This design was run with modified .lib files in place of the original ASAP7 PDK's. Gate delays, capacitances and power were changed (see the excerpt below), so these are not the results of the original ASAP7. The PDK's .lef, .gds and wire RC files are unchanged.

**src/rtl/conf_int_pkg.sv**
```systemverilog
// Shared definitions for the integer dot-product sequencer: FSM encoding and default widths.
package conf_int_pkg;
    localparam int DEF_DATA_PATH_BITWIDTH = 16;
    localparam int DEF_LEN_W              = 8;

    typedef enum logic [1:0] {
        ST_IDLE = 2'd0,
        ST_RUN  = 2'd1,
        ST_DONE = 2'd2
    } state_t;
endpackage

```
**src/rtl/conf_int_skid2.sv**
```systemverilog
// Two-entry skid buffer for the operand stream; ready comes straight from a flop.
module conf_int_skid2 #(
    parameter int W = 16
) (
    input  logic         clk,
    input  logic         rst,
    input  logic         in_valid,
    output logic         in_ready,
    input  logic [W-1:0] in_a,
    input  logic [W-1:0] in_b,
    output logic         out_valid,
    input  logic         out_ready,
    output logic [W-1:0] out_a,
    output logic [W-1:0] out_b
);
    logic [W-1:0] mem_a [2];
    logic [W-1:0] mem_b [2];
    logic         wr_ptr_reg;
    logic         rd_ptr_reg;
    logic [1:0]   count_reg;
    logic [1:0]   count_next;
    logic         ready_reg;
    logic         push;
    logic         pop;

    assign push      = in_valid && ready_reg;
    assign out_valid = (count_reg != 2'd0);
    assign pop       = out_valid && out_ready;
    assign in_ready  = ready_reg;
    assign out_a     = mem_a[rd_ptr_reg];
    assign out_b     = mem_b[rd_ptr_reg];

    always_comb begin
        count_next = count_reg;
        if (push && !pop)
            count_next = count_reg + 2'd1;
        else if (pop && !push)
            count_next = count_reg - 2'd1;
    end

    // Ready is precomputed from the next occupancy so it never depends on in_valid.
    always_ff @(posedge clk or posedge rst) begin
        if (rst) begin
            wr_ptr_reg <= 1'b0;
            rd_ptr_reg <= 1'b0;
            count_reg  <= 2'd0;
            ready_reg  <= 1'b0;
        end else begin
            if (push)
                wr_ptr_reg <= ~wr_ptr_reg;
            if (pop)
                rd_ptr_reg <= ~rd_ptr_reg;
            count_reg <= count_next;
            ready_reg <= (count_next != 2'd2);
        end
    end

    generate
        for (genvar gi = 0; gi < 2; gi++) begin : g_entry
            always_ff @(posedge clk) begin
                if (push && (wr_ptr_reg == gi[0])) begin
                    mem_a[gi] <= in_a;
                    mem_b[gi] <= in_b;
                end
            end
        end
    endgenerate
endmodule

```
**src/rtl/conf_int_dot_seq.sv**
```systemverilog
// Sequential dot product around an external combinational MAC (d = a*b + c).
// Optional 2-entry operand skid buffer enabled by defining CONF_INT_DOT_SEQ_SKID_EN.
module conf_int_dot_seq
    import conf_int_pkg::*;
#(
    parameter int DATA_PATH_BITWIDTH = DEF_DATA_PATH_BITWIDTH,
    parameter int LEN_W              = DEF_LEN_W
) (
    input  logic                          clk,
    input  logic                          rst,
    input  logic                          start,
    input  logic [LEN_W-1:0]              len,
    input  logic [DATA_PATH_BITWIDTH-1:0] init_acc,
    input  logic                          in_valid,
    output logic                          in_ready,
    input  logic [DATA_PATH_BITWIDTH-1:0] in_a,
    input  logic [DATA_PATH_BITWIDTH-1:0] in_b,
    output logic [DATA_PATH_BITWIDTH-1:0] mac_a,
    output logic [DATA_PATH_BITWIDTH-1:0] mac_b,
    output logic [DATA_PATH_BITWIDTH-1:0] mac_c,
    input  logic [DATA_PATH_BITWIDTH-1:0] mac_d,
    output logic                          out_valid,
    input  logic                          out_ready,
    output logic [DATA_PATH_BITWIDTH-1:0] out_data,
    output logic                          busy
);
    state_t                        state_reg, state_next;
    logic [DATA_PATH_BITWIDTH-1:0] acc_reg, acc_next;
    logic [LEN_W-1:0]              cnt_reg, cnt_next;
    logic                          head_valid;
    logic [DATA_PATH_BITWIDTH-1:0] head_a;
    logic [DATA_PATH_BITWIDTH-1:0] head_b;
    logic                          consume;
    logic                          beat;

    assign consume = (state_reg == ST_RUN);
    assign beat    = head_valid && consume;

`ifdef CONF_INT_DOT_SEQ_SKID_EN
    conf_int_skid2 #(
        .W(DATA_PATH_BITWIDTH)
    ) u_skid (
        .clk       (clk),
        .rst       (rst),
        .in_valid  (in_valid),
        .in_ready  (in_ready),
        .in_a      (in_a),
        .in_b      (in_b),
        .out_valid (head_valid),
        .out_ready (consume),
        .out_a     (head_a),
        .out_b     (head_b)
    );
`else
    assign in_ready   = consume;
    assign head_valid = in_valid;
    assign head_a     = in_a;
    assign head_b     = in_b;
`endif

    // The MAC path is purely combinational: head operands and acc go out, mac_d lands in acc.
    assign mac_a     = head_a;
    assign mac_b     = head_b;
    assign mac_c     = acc_reg;
    assign out_valid = (state_reg == ST_DONE);
    assign out_data  = acc_reg;
    assign busy      = (state_reg != ST_IDLE);

    always_comb begin
        state_next = state_reg;
        acc_next   = acc_reg;
        cnt_next   = cnt_reg;
        case (state_reg)
            ST_IDLE: begin
                if (start) begin
                    acc_next   = init_acc;
                    cnt_next   = len;
                    state_next = (len == '0) ? ST_DONE : ST_RUN;
                end
            end
            ST_RUN: begin
                if (beat) begin
                    acc_next = mac_d;
                    cnt_next = cnt_reg - LEN_W'(1);
                    if (cnt_reg == LEN_W'(1))
                        state_next = ST_DONE;
                end
            end
            ST_DONE: begin
                if (out_ready)
                    state_next = ST_IDLE;
            end
            default: state_next = ST_IDLE;
        endcase
    end

    always_ff @(posedge clk or posedge rst) begin
        if (rst) begin
            state_reg <= ST_IDLE;
            acc_reg   <= '0;
            cnt_reg   <= '0;
        end else begin
            state_reg <= state_next;
            acc_reg   <= acc_next;
            cnt_reg   <= cnt_next;
        end
    end
endmodule

```
**config.mk**
```make
export PLATFORM = asap7
export DESIGN_NAME = conf_int_dot_seq
export DESIGN_NICKNAME = d
export VERILOG_FILES = /design/src/rtl/conf_int_pkg.sv /design/src/rtl/conf_int_skid2.sv /design/src/rtl/conf_int_dot_seq.sv
export SDC_FILE = /design/constraint.sdc
export NUM_CORES = 1
export LEC_CHECK = 0
export BC_NLDM_LIB_FILES = /design/modified/asap7sc7p5t_AO_RVT_FF_nldm_211120.lib /design/modified/asap7sc7p5t_INVBUF_RVT_FF_nldm_220122.lib /design/modified/asap7sc7p5t_OA_RVT_FF_nldm_211120.lib /design/modified/asap7sc7p5t_SIMPLE_RVT_FF_nldm_211120.lib /design/modified/asap7sc7p5t_SEQ_RVT_FF_nldm_220123.lib
export BUFFER_PORTS_ARGS = -buffer_cell BUFx2_ASAP7_75t_R
export CORE_MARGIN = 2
export CORE_UTILIZATION = 41
export CORNER = BC
export CTS_BUF_LIST = BUFx8_ASAP7_75t_R
export DETAILED_ROUTE_END_ITERATION = 7
export GPL_ROUTABILITY_DRIVEN = 0
export PLACE_DENSITY_LB_ADDON = 0.12
export SLEW_MARGIN = 20
export SYNTH_ARGS = -nofsm -noshare
export SYNTH_HDL_FRONTEND = slang
export SYNTH_SLANG_ARGS = --single-unit
```
**constraint.sdc**
```tcl
# times in ps, capacitances in fF
create_clock -name clk -period 230 [get_ports clk]
set_input_delay 46 -clock clk [delete_from_list [all_inputs] [get_ports clk]]
set_output_delay 46 -clock clk [all_outputs]
set_load 1 [all_outputs]
```
**asap7_excerpts/config.mk**
```make
# From asap7/config.mk (excerpt)
# The design's config.mk overrides what is set with ?=.
export DONT_USE_CELLS          = *x1p*_ASAP7* *xp*_ASAP7*
export DONT_USE_CELLS          += SDF* ICG*
export MIN_ROUTING_LAYER       ?= M2
export MIN_CLK_ROUTING_LAYER   ?= M4
export MAX_ROUTING_LAYER       ?= M7
```
**asap7_excerpts/tech.lef**
```lef
# From asap7/lef/asap7_tech_1x_201209.lef (excerpt)
LAYER M1
  TYPE ROUTING ;
  DIRECTION VERTICAL ;
  PITCH 0.036 ;
  WIDTH 0.018 ;
END M1
LAYER M2
  TYPE ROUTING ;
  DIRECTION HORIZONTAL ;
  WIDTH 0.018 ;
  PITCH 0.045 0.036 ;
END M2
LAYER M3
  TYPE ROUTING ;
  DIRECTION VERTICAL ;
  PITCH 0.036 ;
  WIDTH 0.018 ;
END M3
LAYER M4
  TYPE ROUTING ;
  DIRECTION HORIZONTAL ;
  PITCH 0.048 ;
  WIDTH 0.024 ;
END M4
LAYER M5
  TYPE ROUTING ;
  DIRECTION VERTICAL ;
  PITCH 0.048 ;
  WIDTH 0.024 ;
END M5
LAYER M6
  TYPE ROUTING ;
  DIRECTION HORIZONTAL ;
  PITCH 0.064 ;
  WIDTH 0.032 ;
END M6
LAYER M7
  TYPE ROUTING ;
  DIRECTION VERTICAL ;
  PITCH 0.064 ;
  WIDTH 0.032 ;
  TYPE ROUTING ;
  DIRECTION VERTICAL ;
END M7
# From asap7/lef/asap7sc7p5t_28_R_1x_220121a.lef (excerpt)
SITE asap7sc7p5t
  CLASS CORE ;
  SIZE 0.054 BY 0.270 ;
END asap7sc7p5t
```
**asap7_excerpts/setRC.tcl**
```tcl
# From asap7/setRC.tcl (excerpt)
# Resistance in kohm and capacitance in fF, per um of wire. Final timing uses extracted values instead.
set_layer_rc -layer M2 -resistance 4.62311E-02 -capacitance 1.84542E-01
set_layer_rc -layer M3 -resistance 3.63251E-02 -capacitance 1.53955E-01
set_layer_rc -layer M4 -resistance 2.03083E-02 -capacitance 1.89434E-01
set_layer_rc -layer M5 -resistance 1.93005E-02 -capacitance 1.71593E-01
set_layer_rc -layer M6 -resistance 1.18619E-02 -capacitance 1.76146E-01
set_layer_rc -layer M7 -resistance 1.25311E-02 -capacitance 1.47030E-01
set_wire_rc -signal -resistance 3.23151E-02 -capacitance 1.73323E-01
set_wire_rc -clock -resistance 5.13971E-02 -capacitance 1.44549E-01
```
**asap7_excerpts/modified/cells.lib**
```liberty
/* Modified .lib (not the original ASAP7 values) */
/* Excerpt of the modified library that the flow read. It holds, for a selection of cell families,
   the type with the most instances after synthesis (run 1). Some cells of the worst setup path
   after synthesis (run 1) are included. Some of that path's arcs have their delay table, with only
   the index points near the path's slews and loads. Of an arc's conditions, only those that set its
   delay on the path are kept. Further tables are examples, with their first few index points only.
   Units and nominal conditions, the same in each file, are given once. Other cells, attributes and
   tables are omitted. */
/* /design/modified/asap7sc7p5t_AO_RVT_FF_nldm_211120.lib (modified) */
library (asap7sc7p5t_AO_RVT_FF_nldm_211120) {
  delay_model : table_lookup;
  capacitive_load_unit (1,ff);
  leakage_power_unit : "1pW";
  time_unit : "1ps";
  voltage_unit : "1V";
  nom_voltage : 0.77;
  lu_table_template (delay_template_7x7_x1) {
    variable_1 : input_net_transition;
    variable_2 : total_output_net_capacitance;
  }
  power_lut_template (power_template_7x7_x1) {
    variable_1 : input_transition_time;
    variable_2 : total_output_net_capacitance;
  }
  cell (AO21x1_ASAP7_75t_R) {
    area : 0.08748;
    leakage_power () {
      value : 210.779;
    }
    pin (Y) {
      direction : output;
      function : "(A1 * A2) + (B)";
      timing () {
        related_pin : "A1";
        timing_sense : positive_unate;
        timing_type : combinational;
        cell_rise (delay_template_7x7_x1) {
          index_1 ("5, 10");
          index_2 ("0.72, 1.44, 2.88");
          values ( \
            "17.7199, 20.9889, 26.844", \
            "18.9816, 22.2559, 28.1033" \
          );
        }
      }
      internal_power () {
        related_pin : "B";
        when : "(!A1 * !A2)";
        rise_power (power_template_7x7_x1) {
          index_1 ("5, 10, 20");
          index_2 ("0.72, 1.44");
          values ( \
            "0.154458, 0.161725", \
            "0.147042, 0.153021", \
            "0.142699, 0.148119" \
          );
        }
      }
    }
    pin (A1) {
      direction : input;
      capacitance : 0.694409;
    }
    pin (A2) {
      direction : input;
      capacitance : 0.710274;
    }
    pin (B) {
      direction : input;
      capacitance : 0.710599;
    }
  }
}
/* /design/modified/asap7sc7p5t_INVBUF_RVT_FF_nldm_220122.lib (modified) */
library (asap7sc7p5t_INVBUF_RVT_FF_nldm_211120) {
  lu_table_template (delay_template_7x7_x1) {
    variable_1 : input_net_transition;
    variable_2 : total_output_net_capacitance;
  }
  power_lut_template (power_template_7x7_x1) {
    variable_1 : input_transition_time;
    variable_2 : total_output_net_capacitance;
  }
  cell (BUFx2_ASAP7_75t_R) {
    area : 0.0729;
    leakage_power () {
      value : 112.202;
    }
    pin (Y) {
      direction : output;
      function : "A";
      timing () {
        related_pin : "A";
        timing_sense : positive_unate;
        timing_type : combinational;
        cell_rise (delay_template_7x7_x1) {
          index_1 ("5, 10, 20");
          index_2 ("1.44, 2.88");
          values ( \
            "14.6296, 17.2662", \
            "16.3875, 19.0174", \
            "19.5028, 22.1162" \
          );
        }
      }
      internal_power () {
        related_pin : "A";
        rise_power (power_template_7x7_x1) {
          index_1 ("5, 10");
          index_2 ("1.44, 2.88");
          values ( \
            "0.232066, 0.242657", \
            "0.22512, 0.234341" \
          );
        }
      }
    }
    pin (A) {
      direction : input;
      capacitance : 0.652057;
    }
  }
  cell (INVx1_ASAP7_75t_R) {
    area : 0.04374;
    leakage_power () {
      value : 58.383;
    }
    pin (Y) {
      direction : output;
      function : "!A";
      timing () {
        related_pin : "A";
        timing_sense : negative_unate;
        timing_type : combinational;
        cell_rise (delay_template_7x7_x1) {
          index_1 ("5, 10");
          index_2 ("0.72, 1.44");
          values ( \
            "5.14806, 7.10554", \
            "6.61307, 8.77241" \
          );
        }
      }
    }
    pin (A) {
      direction : input;
      capacitance : 0.717902;
    }
  }
}
/* /design/modified/asap7sc7p5t_OA_RVT_FF_nldm_211120.lib (modified) */
library (asap7sc7p5t_OA_RVT_FF_nldm_211120) {
  lu_table_template (delay_template_7x7_x1) {
    variable_1 : input_net_transition;
    variable_2 : total_output_net_capacitance;
  }
  cell (OA211x2_ASAP7_75t_R) {
    area : 0.11664;
    pin (Y) {
      direction : output;
      function : "(A1 * B * C) + (A2 * B * C)";
      timing () {
        related_pin : "A2";
        timing_sense : positive_unate;
        timing_type : combinational;
        cell_rise (delay_template_7x7_x1) {
          index_1 ("20, 40");
          index_2 ("1.44, 2.88");
          values ( \
            "31.6645, 35.5856", \
            "37.4144, 41.4345" \
          );
        }
      }
    }
    pin (A1) {
      direction : input;
      capacitance : 0.584459;
    }
    pin (A2) {
      direction : input;
      capacitance : 0.616053;
    }
    pin (B) {
      direction : input;
      capacitance : 0.471978;
    }
    pin (C) {
      direction : input;
      capacitance : 0.483042;
    }
  }
  cell (OA21x2_ASAP7_75t_R) {
    area : 0.10206;
    leakage_power () {
      value : 234.418;
    }
    pin (Y) {
      direction : output;
      function : "(A1 * B) + (A2 * B)";
    }
    pin (A1) {
      direction : input;
      capacitance : 0.667826;
    }
    pin (A2) {
      direction : input;
      capacitance : 0.700369;
    }
    pin (B) {
      direction : input;
      capacitance : 0.687227;
    }
  }
  cell (OA22x2_ASAP7_75t_R) {
    area : 0.1458;
    pin (Y) {
      direction : output;
      function : "(A1 * B1) + (A1 * B2) + (A2 * B1) + (A2 * B2)";
      timing () {
        related_pin : "B1";
        timing_sense : positive_unate;
        timing_type : combinational;
        when : "(A1 * !A2 * !B2)";
        cell_rise (delay_template_7x7_x1) {
          index_1 ("10, 20");
          index_2 ("1.44, 2.88, 5.76");
          values ( \
            "24.6514, 28.1888, 34.2288", \
            "27.3664, 30.8716, 36.8888" \
          );
        }
      }
    }
    pin (A1) {
      direction : input;
      capacitance : 0.659679;
    }
    pin (A2) {
      direction : input;
      capacitance : 0.701558;
    }
    pin (B1) {
      direction : input;
      capacitance : 0.608259;
    }
    pin (B2) {
      direction : input;
      capacitance : 0.667662;
    }
  }
}
/* /design/modified/asap7sc7p5t_SIMPLE_RVT_FF_nldm_211120.lib (modified) */
library (asap7sc7p5t_SIMPLE_RVT_FF_nldm_250407) {
  lu_table_template (delay_template_7x7) {
    variable_1 : input_net_transition;
    variable_2 : total_output_net_capacitance;
  }
  cell (AND3x1_ASAP7_75t_R) {
    area : 0.08748;
    cell_leakage_power : 115.423;
    leakage_power () {
      value : 115.423;
    }
    pin (Y) {
      direction : output;
      function : "(A * B * C)";
      timing () {
        related_pin : "C";
        timing_sense : positive_unate;
        timing_type : combinational;
        cell_rise (delay_template_7x7) {
          index_1 ("40, 80");
          index_2 ("1.44, 2.88, 5.76");
          values ( \
            "32.308, 38.5767, 49.7962", \
            "36.0958, 42.4147, 53.7102" \
          );
        }
      }
    }
    pin (A) {
      direction : input;
      capacitance : 0.555324;
    }
    pin (B) {
      direction : input;
      capacitance : 0.52058;
    }
    pin (C) {
      direction : input;
      capacitance : 0.548604;
    }
  }
  cell (AND5x1_ASAP7_75t_R) {
    area : 0.11664;
    pin (Y) {
      direction : output;
      function : "(A * B * C * D * E)";
      timing () {
        related_pin : "A";
        timing_sense : positive_unate;
        timing_type : combinational;
        cell_rise (delay_template_7x7) {
          index_1 ("40, 80");
          index_2 ("5.76, 11.52, 23.04");
          values ( \
            "64.3516, 86.4155, 128.502", \
            "71.9114, 94.4001, 136.807" \
          );
        }
      }
    }
    pin (A) {
      direction : input;
      capacitance : 0.480914;
    }
    pin (B) {
      direction : input;
      capacitance : 0.442883;
    }
    pin (C) {
      direction : input;
      capacitance : 0.441682;
    }
    pin (D) {
      direction : input;
      capacitance : 0.441408;
    }
    pin (E) {
      direction : input;
      capacitance : 0.476344;
    }
  }
  cell (NAND2x1_ASAP7_75t_R) {
    area : 0.08748;
    cell_leakage_power : 147.506;
    leakage_power () {
      value : 147.506;
    }
    pin (Y) {
      direction : output;
      function : "(!A) + (!B)";
      timing () {
        related_pin : "A";
        timing_sense : negative_unate;
        timing_type : combinational;
        cell_rise (delay_template_7x7) {
          index_1 ("5, 10, 20");
          index_2 ("0.72, 1.44, 2.88");
          values ( \
            "7.057, 8.87905, 12.4209", \
            "8.54852, 10.3815, 13.9474", \
            "11.1878, 13.3687, 17.0752" \
          );
        }
      }
    }
    pin (A) {
      direction : input;
      capacitance : 1.08977;
    }
    pin (B) {
      direction : input;
      capacitance : 1.09136;
    }
  }
  cell (NOR2x1_ASAP7_75t_R) {
    area : 0.08748;
    cell_leakage_power : 105.508;
    leakage_power () {
      value : 105.508;
    }
    pin (Y) {
      direction : output;
      function : "(!A * !B)";
      timing () {
        related_pin : "A";
        timing_sense : negative_unate;
        timing_type : combinational;
        cell_rise (delay_template_7x7) {
          index_1 ("5, 10");
          index_2 ("0.72, 1.44");
          values ( \
            "6.6585, 8.51233", \
            "7.85451, 9.76751" \
          );
        }
      }
    }
    pin (A) {
      direction : input;
      capacitance : 0.958707;
    }
    pin (B) {
      direction : input;
      capacitance : 0.971687;
    }
  }
  cell (OR4x1_ASAP7_75t_R) {
    area : 0.10206;
    cell_leakage_power : 96.289;
    leakage_power () {
      value : 96.289;
    }
    pin (Y) {
      direction : output;
      function : "(A) + (B) + (C) + (D)";
      timing () {
        related_pin : "A";
        timing_sense : positive_unate;
        timing_type : combinational;
        cell_rise (delay_template_7x7) {
          index_1 ("5, 10, 20");
          index_2 ("0.72, 1.44, 2.88");
          values ( \
            "13.7947, 16.6429, 21.9845", \
            "15.7657, 18.6173, 23.9746", \
            "18.4827, 21.3912, 26.794" \
          );
        }
      }
    }
    pin (A) {
      direction : input;
      capacitance : 0.630653;
    }
    pin (B) {
      direction : input;
      capacitance : 0.589099;
    }
    pin (C) {
      direction : input;
      capacitance : 0.587841;
    }
    pin (D) {
      direction : input;
      capacitance : 0.605225;
    }
  }
  cell (TIEHIx1_ASAP7_75t_R) {
    area : 0.04374;
    cell_leakage_power : 2.01509;
    leakage_power () {
      value : 2.01509;
    }
    pin (H) {
      direction : output;
      function : "1";
    }
  }
}
/* /design/modified/asap7sc7p5t_SEQ_RVT_FF_nldm_220123.lib (modified) */
library (asap7sc7p5t_SEQ_RVT_FF_nldm_220123) {
  lu_table_template (delay_template_7x7) {
    variable_1 : input_net_transition;
    variable_2 : total_output_net_capacitance;
  }
  power_lut_template (passive_power_template_7x1) {
    variable_1 : input_transition_time;
  }
  cell (DFFASRHQNx1_ASAP7_75t_R) {
    area : 0.37908;
    leakage_power () {
      value : 514.812;
    }
    pin (QN) {
      direction : output;
      function : "IQN";
      timing () {
        related_pin : "CLK";
        timing_sense : non_unate;
        timing_type : rising_edge;
        cell_rise (delay_template_7x7) {
          index_1 ("5, 10, 20");
          index_2 ("2.88, 5.76");
          values ( \
            "70.8473, 85.6546", \
            "73.1851, 87.9894", \
            "77.3279, 92.1368" \
          );
        }
      }
    }
    pin (CLK) {
      direction : input;
      capacitance : 0.483026;
      internal_power () {
        when : "(!D * !RESETN * !SETN * !QN)";
        rise_power (passive_power_template_7x1) {
          index_1 ("5, 10");
          values ( \
            "0.45492, 0.448338" \
          );
        }
      }
    }
    pin (D) {
      direction : input;
      capacitance : 0.598492;
    }
    pin (RESETN) {
      direction : input;
      capacitance : 0.770793;
    }
    pin (SETN) {
      direction : input;
      capacitance : 1.11788;
    }
    ff (IQN,IQNN) {
      clear : "!SETN";
      clocked_on : "CLK";
      next_state : "!D";
      preset : "!RESETN";
    }
  }
}
```
The following results are with the modified .lib, not the original.
# Cells and area after synthesis (run 1), for the excerpt's cell types

Instances and area:

| library cell                  | count | area (um^2) |
|---|---|---|
| BUFx2                         | 58    | 4.228 |
| AO21x1                        | 38    | 3.324 |
| DFFASRHQNx1                   | 26    | 9.856 |
| INVx1                         | 24    | 1.050 |
| AND3x1                        | 22    | 1.925 |
| OA21x2                        | 16    | 1.633 |
| OA211x2                       | 5     | 0.583 |
| AND5x1                        | 3     | 0.350 |
| NAND2x1                       | 3     | 0.262 |
| OA22x2                        | 2     | 0.292 |
| OR4x1                         | 2     | 0.204 |
| NOR2x1                        | 1     | 0.087 |
| TIEHIx1                       | 1     | 0.044 |
| types not in the excerpt (15) | 35    | 3.995 |
| all cells                     | 236   | 27.833 |

# Slew, load and delay along the worst setup path after synthesis (run 1)

No wires, ideal clock.

Kind: reg2reg
Launch clock arrival: 0.0 ps

Arcs:

| library cell | arc     | edges      | slew at the input (ps) | fanout | load (fF) | cell delay (ps) |
|---|---|---|---|---|---|---|
| DFFASRHQNx1  | CLK->QN | rise->rise | 0.0                    | 7      | 4.49      | 76.8 |
| AND5x1       | A->Y    | rise->rise | 56.0                   | 6      | 4.13      | 61.1 |
| AND3x1       | C->Y    | rise->rise | 44.8                   | 2      | 1.85      | 34.5 |
| OA211x2      | A2->Y   | rise->rise | 22.8                   | 1      | 0.61      | 30.2 |
| OA22x2       | B1->Y   | rise->rise | 11.0                   | 1      | 0.60      | 22.9 |

Arrival time: 225.5 ps
Data required time: 207.2 ps
Setup slack: -18.3 ps

The following results are with the modified .lib, not the original.
==> run summary, run 1 <==
Static timing analysis puts the maximum clock frequency at 4144 MHz. In the final layout, the multi-input gates occupy 12.47 µm². The worst clock skew on the final layout is 1.983 ps. The kind of launch point of the worst setup path is a flip-flop. Counting flops with an async set or reset pin after synthesis yields a share of 1.000.

The sort of element at the end of the critical path is a flip-flop. The sink count of the clock tree is 26. The final clock period utilization by the worst path came out at 1.049. The switching fraction of total power came out at 0.3491. For this run, the total global-route usage over all layers was measured as 0.06222. From synthesis to final layout, the design area changed by 32.90%. The number of warnings printed during yosys synthesis came out at 1. The count of input and output buffers is 79. For the worst setup path, the data arrival time is 261 ps. The final hold slack is 21.97 ps.

The register with the most flip-flops in the layout has 16 of them. The headroom to the max-slew limit came out at 0.4926. The total net switching power is 642.1 µW. The final total negative setup slack came out at -211.5 ps. The wire length per cell after detailed routing is 2.063 µm. The post-synthesis register bit count came out at 26. Of the cells placed in the final design, the portion with a size suffix greater than 1 is 0.4969. The first global-routing pass estimated 1207 µm of wire. The final critical delay including setup and external delays came out at 241.3 ps. The gate count of the mapped netlist came out at 236. The DRC marker count from the first detailed-route iteration came out at 56. The internal power summed over all cells is 1197 µW. The final reports fail on negative setup slack.

In this run the core area contains 29 standard-cell rows. The transition at the pin with the smallest max-transition slack came out at 162.4 ps. The total vias in the final route came out at 2433. The clock-pin slew on the worst setup and hold paths came out at 16 ps. The worst ir drop on vdd came out at 10.65 mV.

The cell area that synthesis handed to floorplanning was 27.83 µm². The largest net degree at the start of global routing came out at 27. The setup path with the least slack is of type reg2reg.

Summed over all cells, the static leakage comes to 0.03622 µW. The height of the chip is 12.24 µm. The DRC violation count after routing came out at 0. The number of buffers inserted during clock tree synthesis is 3. Across the run, the number of max-cap violations was 0. The worst setup slack after layout came out at -11.32 ps. The total overflow left after global routing is 0. The power share of the sequential group came out at 0.254. The highest net fanout along the worst path is 5. The post-synthesis average cell area is 0.1179 µm². The clock passes through at most 2 buffers. The share of total power dissipated in the clock network is 0.073.

Setup repair after global routing could not meet its margin everywhere. The total die area came out at 149.8 µm². The half-perimeter wire length after placement is 603.8 µm. The combinational group share of total power is 0.673. The final standard cell utilization of the core came out at 0.5794. The share of the Yosys chip area taken by registers is 0.3541. TritonCTS built the clock tree. The power density over the cells came out at 49730 mW/mm². 144 I/O pins were placed. The count of endpoints failing setup in the final report came out at 26. The final net count is 400. Dividing the detail-routed via count by the number of cells gives 6.403. The length of the first detailed-routing pass in iterations came out at 2. The final hold violation count was 0. The die outline width came out at 12.24 µm. The cell sitting at the root of the clock tree is a BUFx8_ASAP7_75t_R.

The number of global-route vias before repair is 2297. The filler cell count came out at 376. The clock latency on the worst-skew pair is 41 ps.

The worst hold path belongs to the class in2reg. In the final layout, flip-flops and latches occupy 9.856 µm². For the worst setup path, the data required time is 250 ps. The run finished, with violations left. In the synthesized netlist the dominant register cell turns out to be DFFASRHQNx1_ASAP7_75t_R.

The total core area came out at 63.85 µm². The starting density of the core is 0.4359. The number of antenna diodes in the final layout is 0. The depth of the CTS H-tree is 1. The max-slew violation count is 0. The count of antenna-violating nets left after detailed routing is 0.

The wire length after detailed routing came out at 784 µm. Synthesis instantiated 28 different standard cells from the library.
[cells in the mapped netlist, types with 2 or more instances]
cell / instances / area share
NAND2x1_ASAP7_75t_R: 3 / 0.0094
AO21x1_ASAP7_75t_R: 38 / 0.12
DFFASRHQNx1_ASAP7_75t_R: 26 / 0.35
AND3x1_ASAP7_75t_R: 22 / 0.069
OA21x2_ASAP7_75t_R: 16 / 0.059
AND4x1_ASAP7_75t_R: 3 / 0.011
BUFx2_ASAP7_75t_R: 58 / 0.15
OR4x1_ASAP7_75t_R: 2 / 0.0073
OA211x2_ASAP7_75t_R: 5 / 0.021
AOI21x1_ASAP7_75t_R: 9 / 0.038
BUFx6f_ASAP7_75t_R: 2 / 0.010
OA22x2_ASAP7_75t_R: 2 / 0.010
AND5x1_ASAP7_75t_R: 3 / 0.013
AOI22x1_ASAP7_75t_R: 2 / 0.010
OAI21x1_ASAP7_75t_R: 2 / 0.0084
BUFx3_ASAP7_75t_R: 2 / 0.0063
INVx1_ASAP7_75t_R: 24 / 0.038
AND2x2_ASAP7_75t_R: 4 / 0.013
OAI22x1_ASAP7_75t_R: 4 / 0.021
[per-layer routing]
| metal | vias up | global-route usage | wire [µm] |
|---|---|---|---|
| M7 | - | 0 | 0 |
| M6 | 0 | 0.002061 | 1 |
| M5 | 10 | 0.03625 | 83 |
| M4 | 101 | 0.02204 | 84 |
| M3 | 170 | 0.1190 | 346 |
| M2 | 1249 | 0.1264 | 267 |
| M1 | 903 | - | - |
[kinds of logic after synthesis]
| group | share of synthesized area |
|---|---|
| buffers and inverters | 0.2127 |
| AOI/OAI and AO/OA | 0.2907 |
| and+or+nand+nor | 0.1409 |
| DFF | 0.3541 |
| other | 0.001572 |
[timing repair]
item,4_1_cts,5_1_grt
endpoints found under the setup margin,27,28
pin swaps,22,1
hold buffers,0,0
gates cloned,3,0
resized for setup,25,1
setup buffers,11,0
[power groups by stage]
stage | clock network [µW] | registers (µW) | logic (µW)
floorplan | 0 | 483 | 849
global placement | 0 | 473 | 1100
detailed placement | 0 | 474 | 1110
CTS | 137 | 467 | 1240
global route | 140 | 471 | 1290
finish | 134 | 467 | 1240
[worst paths after layout]
| check | slack (ps) | cells past startpoint | endpoint | start |
|---|---|---|---|---|
| min in group asynchronous | 29 | 2 | mac_c[12]$_DFFE_PP0P_ | rst |
| min | 22 | 3 | cnt_reg[4]$_DFFE_PP0P_ | len[4] |
| max reg2reg | -11 | 5 | cnt_reg[1]$_DFFE_PP0P_ | state_reg[0]$_DFFE_PP0P_ |
| max | -11 | 5 | cnt_reg[1]$_DFFE_PP0P_ | state_reg[0]$_DFFE_PP0P_ |
| max in group asynchronous | 170 | 2 | cnt_reg[0]$_DFFE_PP0P_ | rst |
| min reg2reg | 74 | 2 | cnt_reg[4]$_DFFE_PP0P_ | cnt_reg[4]$_DFFE_PP0P_ |
[cell type report]
type                            count  share of cell area
Multi-Input combinational cell    122              0.3370
Tie cell                           26             0.03074
Timing Repair Buffer              119              0.2696
Inverter                           25             0.03153
Tap cell                           58             0.04572
Sequential cell                    26              0.2665
Clock buffer                        4             0.01892
[layout by cell type, fill, tap and decap left out, types with 2 or more instances in the layout]
cell                     netlist  routed
BUFx2_ASAP7_75t_R             58      78
AO21x1_ASAP7_75t_R            38      38
BUFx3_ASAP7_75t_R              2      29
DFFASRHQNx1_ASAP7_75t_R       26      26
TIEHIx1_ASAP7_75t_R            1      26
INVx1_ASAP7_75t_R             24      22
AND3x1_ASAP7_75t_R            22      22
OA21x2_ASAP7_75t_R            16      16
BUFx6f_ASAP7_75t_R             2      12
AOI21x1_ASAP7_75t_R            9       9
OA211x2_ASAP7_75t_R            5       5
OAI22x1_ASAP7_75t_R            4       4
BUFx8_ASAP7_75t_R              0       4
AND4x1_ASAP7_75t_R             3       3
AND2x2_ASAP7_75t_R             4       3
INVx2_ASAP7_75t_R              1       2
AND2x4_ASAP7_75t_R             1       2
AO21x2_ASAP7_75t_R             1       2
NAND2x2_ASAP7_75t_R            0       2
AOI22x1_ASAP7_75t_R            2       2
OA22x2_ASAP7_75t_R             2       2
OAI21x1_ASAP7_75t_R            2       2
OR4x1_ASAP7_75t_R              2       2
AND5x1_ASAP7_75t_R             3       2
[worst max-delay path, cell delays in order, from the launching register on]
cell                     delay (ps)
DFFASRHQNx1_ASAP7_75t_R          77
BUFx3_ASAP7_75t_R                26
AND2x4_ASAP7_75t_R               20
AO21x2_ASAP7_75t_R               35
OA211x2_ASAP7_75t_R              45
OAI22x1_ASAP7_75t_R              16
[through the flow]
| stage | total power, µW | instances | worst slack, ps | cell area [µm²] |
|---|---|---|---|---|
| 6_report | 1840 | 380 | -11.32 | 36.99 |
| 5_1_grt | 1905 | 380 | -14.92 | 36.99 |
| 3_3_place_gp | 1577 | 362 | -11.61 | 34.34 |
| 4_1_cts | 1848 | 380 | -9.850 | 36.96 |
| 3_5_place_dp | 1583 | 362 | -13.97 | 34.34 |
| 2_1_floorplan | 1332 | 261 | -9.746 | 29.10 |
Power figures use the tool's default switching activity.
==> inputs of run 2 (changes only) <==
--- a/config.mk
+++ b/config.mk
@@ -14,7 +14,10 @@
 export DETAILED_ROUTE_END_ITERATION = 7
 export GPL_ROUTABILITY_DRIVEN = 0
 export PLACE_DENSITY_LB_ADDON = 0.12
+export SETUP_SLACK_MARGIN = 20.0
 export SLEW_MARGIN = 20
 export SYNTH_ARGS = -nofsm -noshare
 export SYNTH_HDL_FRONTEND = slang
+export SYNTH_HIERARCHICAL = 1
+export SYNTH_MINIMUM_KEEP_SIZE = 0
 export SYNTH_SLANG_ARGS = --single-unit
The following results are with the modified .lib, not the original.
==> run summary, run 2 <==
The startpoint of the most critical hold path was len[1] (was len[4]). The start of the worst register-to-register path is state_reg[0]$_DFFE_PP0P_ (unchanged). The worst path required time came out at 184 ps (was 250 ps). The DRC violation count after routing came to 0 (unchanged).

The number of flip-flops in the largest register is 16 (unchanged). The clock tree from TritonCTS is done (unchanged). The worst setup slack after layout is -13.14 ps (was -11.32 ps). The share of the synthesized area in the top cell type is 0.3541 (unchanged). The total vias in the final route came out at 2416 (was 2433). The number of distinct standard cells referenced by the synthesized netlist is 28 (unchanged). The kind of launch point of the worst setup path is a flip-flop (unchanged). The dominant cell by count in the synthesized netlist is BUFx2_ASAP7_75t_R (unchanged). The gate count of the mapped netlist is 236 (unchanged). The switching fraction of total power is 0.3483 (was 0.3491). The starting density of the core came out at 0.4359 (unchanged). The final critical delay including setup and external delays came out at 243.1 ps (was 241.3 ps). The static leakage was 0.03710 µW (was 0.03622 µW). The clock-pin slew on the worst setup and hold paths was 15 ps (was 16 ps).

The post-route total power came out at 1862 µW (was 1840 µW). The total I/O pin count is 144 (unchanged). The clock network fraction of total power was 0.060 (was 0.073).

The proportion of synthesized flip-flops having asynchronous set or reset came out at 1.000 (unchanged). The number of antenna cells inserted is 0 (unchanged). The half-perimeter wire length after placement came out at 606.1 µm (was 603.8 µm). Setup repair after global routing missed its margin: yes (unchanged).

The total track usage came to 0.06246 (was 0.06222). Biggest area contributors in the synthesized netlist: DFFASRHQNx1_ASAP7_75t_R (35%), BUFx2_ASAP7_75t_R (15%), AO21x1_ASAP7_75t_R (12%) (unchanged). The final clock period utilization by the worst path came out at 1.057 (was 1.049). The total core area came out at 63.85 µm² (unchanged).

The worst clock skew on the final layout came out at 1.600 ps (was 1.983 ps). The detail-routed via count per cell was 6.325 (was 6.403). The number of buffers inserted during clock tree synthesis came to 3 (unchanged). The largest net degree at the start of global routing came out at 27 (unchanged). The wire length after detailed routing is 784 µm (unchanged).

The share of post-route cells with drive strength above 1 came out at 0.5000 (was 0.4969). The total congestion overflow is 0 (unchanged). The total net switching power came to 648.6 µW (was 642.1 µW). The DRC marker count from the first detailed-route iteration is 68 (was 56). The height of the chip came out at 12.24 µm (unchanged).

The final hold violation count was 0 (unchanged). The transition at the pin with the smallest max-transition slack came to 163.6 ps (was 162.4 ps). Status: finished, violations left (unchanged).

The start point of the critical path was state_reg[0]$_DFFE_PP0P_ (unchanged). The most used flip-flop cell after synthesis is DFFASRHQNx1_ASAP7_75t_R (unchanged). The power share of the sequential group was 0.249 (was 0.254). Leading cell types in the layout, fill and taps excluded: BUFx2_ASAP7_75t_R (77), AO21x1_ASAP7_75t_R (38), BUFx3_ASAP7_75t_R (29) (was BUFx2_ASAP7_75t_R (78), AO21x1_ASAP7_75t_R (38), BUFx3_ASAP7_75t_R (29)).

The wire length of the first global-routing pass was 1206 µm (was 1207 µm). The count of antenna-violating nets left after detailed routing came out at 0 (unchanged). The wire length per cell after detailed routing was 2.052 µm (was 2.063 µm).

The post-synth design cell area is 27.83 µm² (unchanged). The number of cell rows came out at 29 (unchanged). The final hold slack is 22.72 ps (was 21.97 ps). The class of the most critical hold timing path is in2reg (unchanged). The sort of element at the end of the critical path is a primary output (was flip-flop). The combinational group share of total power came out at 0.691 (was 0.673). The total die area was 149.8 µm² (unchanged). The clock latency on the worst-skew pair is 40 ps (was 41 ps).

The post-synthesis average cell area came out at 0.1179 µm² (unchanged). The number of warnings printed during yosys synthesis came out at 32 (was 1). The highest net fanout along the worst path is 4 (was 5). The highest attainable clock frequency is 4113 MHz (was 4144 MHz). The count of maximum capacitance violations came to 0 (unchanged). The depth of the CTS H-tree came out at 1 (unchanged). The post-synthesis register bit count is 26 (unchanged). Violated checks: negative setup slack (unchanged). The headroom to the max-slew limit was 0.4888 (was 0.4926). The number of global-route vias before repair is 2253 (was 2297). The sequential share of the synthesized area came out at 0.3541 (unchanged).

The count of input and output buffers is 79 (unchanged). The length of the first detailed-routing pass in iterations came to 3 (was 2). The final net count is 403 (was 400). The arrival time of the worst setup path is 197 ps (was 261 ps). The worst ir drop on vdd is 9.811 mV (was 10.65 mV). The max-slew violation count came to 0 (unchanged). The path type of the worst setup path is reg2out (was reg2reg). The master cell of the clock root buffer is BUFx8_ASAP7_75t_R (unchanged).

The leading cell type in the layout, fill and taps excluded is BUFx2_ASAP7_75t_R (unchanged). Commonest cells post-synth: BUFx2_ASAP7_75t_R (58), AO21x1_ASAP7_75t_R (38), DFFASRHQNx1_ASAP7_75t_R (26), INVx1_ASAP7_75t_R (24), AND3x1_ASAP7_75t_R (22) (unchanged). The clock tree buffer depth came out at 2 (unchanged). The relative area change from synthesis to final layout is 34.36% (was 32.90%). The post-synthesis cell type with the largest combined area is DFFASRHQNx1_ASAP7_75t_R (unchanged). The internal power summed over all cells came out at 1213 µW (was 1197 µW). The count of endpoints failing setup in the final report is 28 (was 26). The sink count of the clock tree was 26 (unchanged).

The power density over the cells is 49790 mW/mm² (was 49730 mW/mm²). The die outline width was 12.24 µm (unchanged).
==> run 2: cell counts after synthesis <==
Identical to the previous run, type by type.
==> run 2: cell type report <==
type / instances / area (µm²)
well taps: 58 / 1.691
tie cells: 26 / 1.137
inverters: 25 / 1.123
multi-input cells: 122 / 12.47
fillers: 367 / 26.45
clock buffers: 3 / 0.5249
flip-flops and latches: 26 / 9.856
repair buffers: 122 / 10.60
==> run 2: power groups by stage <==
stage | logic [µW] | registers [µW] | clock network [µW]
floorplan | 849 | 483 | 0
global placement | 1110 | 470 | 0
detailed placement | 1120 | 471 | 0
CTS | 1260 | 465 | 114
global route | 1340 | 469 | 119
finish | 1290 | 464 | 112
==> run 2: cells by family (layout without fill, tap and decap cells) <==
group,after synthesis,in the layout,share of synthesized area
other,1,26,0.001572
AND/OR/NAND/NOR,42,42,0.1409
flip-flops,26,26,0.3541
AO/OA/AOI/OAI,79,80,0.2907
buffers and inverters,88,150,0.2127
==> run 2: through the flow <==
stage / setup slack [ps] / setup TNS (ps) / cell area, µm² / utilization / instances
2_1_floorplan: -9.712 / -123.2 / 29.10 / - / 261
5_1_grt: -20.30 / -338.2 / 37.40 / 0.5858 / 382
4_1_cts: -13.71 / -145.6 / 36.87 / 0.5775 / 378
3_5_place_dp: -11.40 / -184.2 / 34.37 / 0.5383 / 361
3_3_place_gp: -8.154 / -129.9 / 34.37 / 0.5383 / 361
6_report: -13.14 / -161.5 / 37.40 / 0.5858 / 382
==> run 2: worst paths after layout <==
kind,end,slack [ps],cells past startpoint
min in group asynchronous,mac_c[0]$_DFFE_PP0P_,26,2
min reg2reg,cnt_reg[1]$_DFFE_PP0P_,78,2
max in group asynchronous,cnt_reg[7]$_DFFE_PP0P_,170,2
max reg2reg,mac_c[8]$_DFFE_PP0P_,-11,7
min,cnt_reg[1]$_DFFE_PP0P_,23,3
max,in_ready,-13,6
==> run 2: what timing repair did <==
item                                   4_1_cts  5_1_grt
resized for setup                           22        2
hold buffers                                 0        0
setup endpoints to repair                   29       29
endpoints found under the hold margin        0        0
setup buffers                               12        4
cloned                                       2        0
pin swaps                                   14        4
==> run 2: layer usage <==
metal / part of all wire / track usage / wire (µm) / vias to the layer above
M3: 0.44 / 0.1162 / 344 / 174
M5: 0.10 / 0.03243 / 81 / 10
M6: 0.0013 / 0.002473 / 1 / 0
M2: 0.35 / 0.1335 / 278 / 1223
M1: - / - / - / 908
M4: 0.10 / 0.02257 / 79 / 101
M7: 0 / 0 / 0 / -
==> run 2: critical path, cell delays in order (launching register included) <==
cell,delay (ps)
DFFASRHQNx1_ASAP7_75t_R,81
INVx2_ASAP7_75t_R,19
BUFx6f_ASAP7_75t_R,18
NAND2x2_ASAP7_75t_R,6
BUFx6f_ASAP7_75t_R,14
INVx2_ASAP7_75t_R,4
BUFx3_ASAP7_75t_R,13
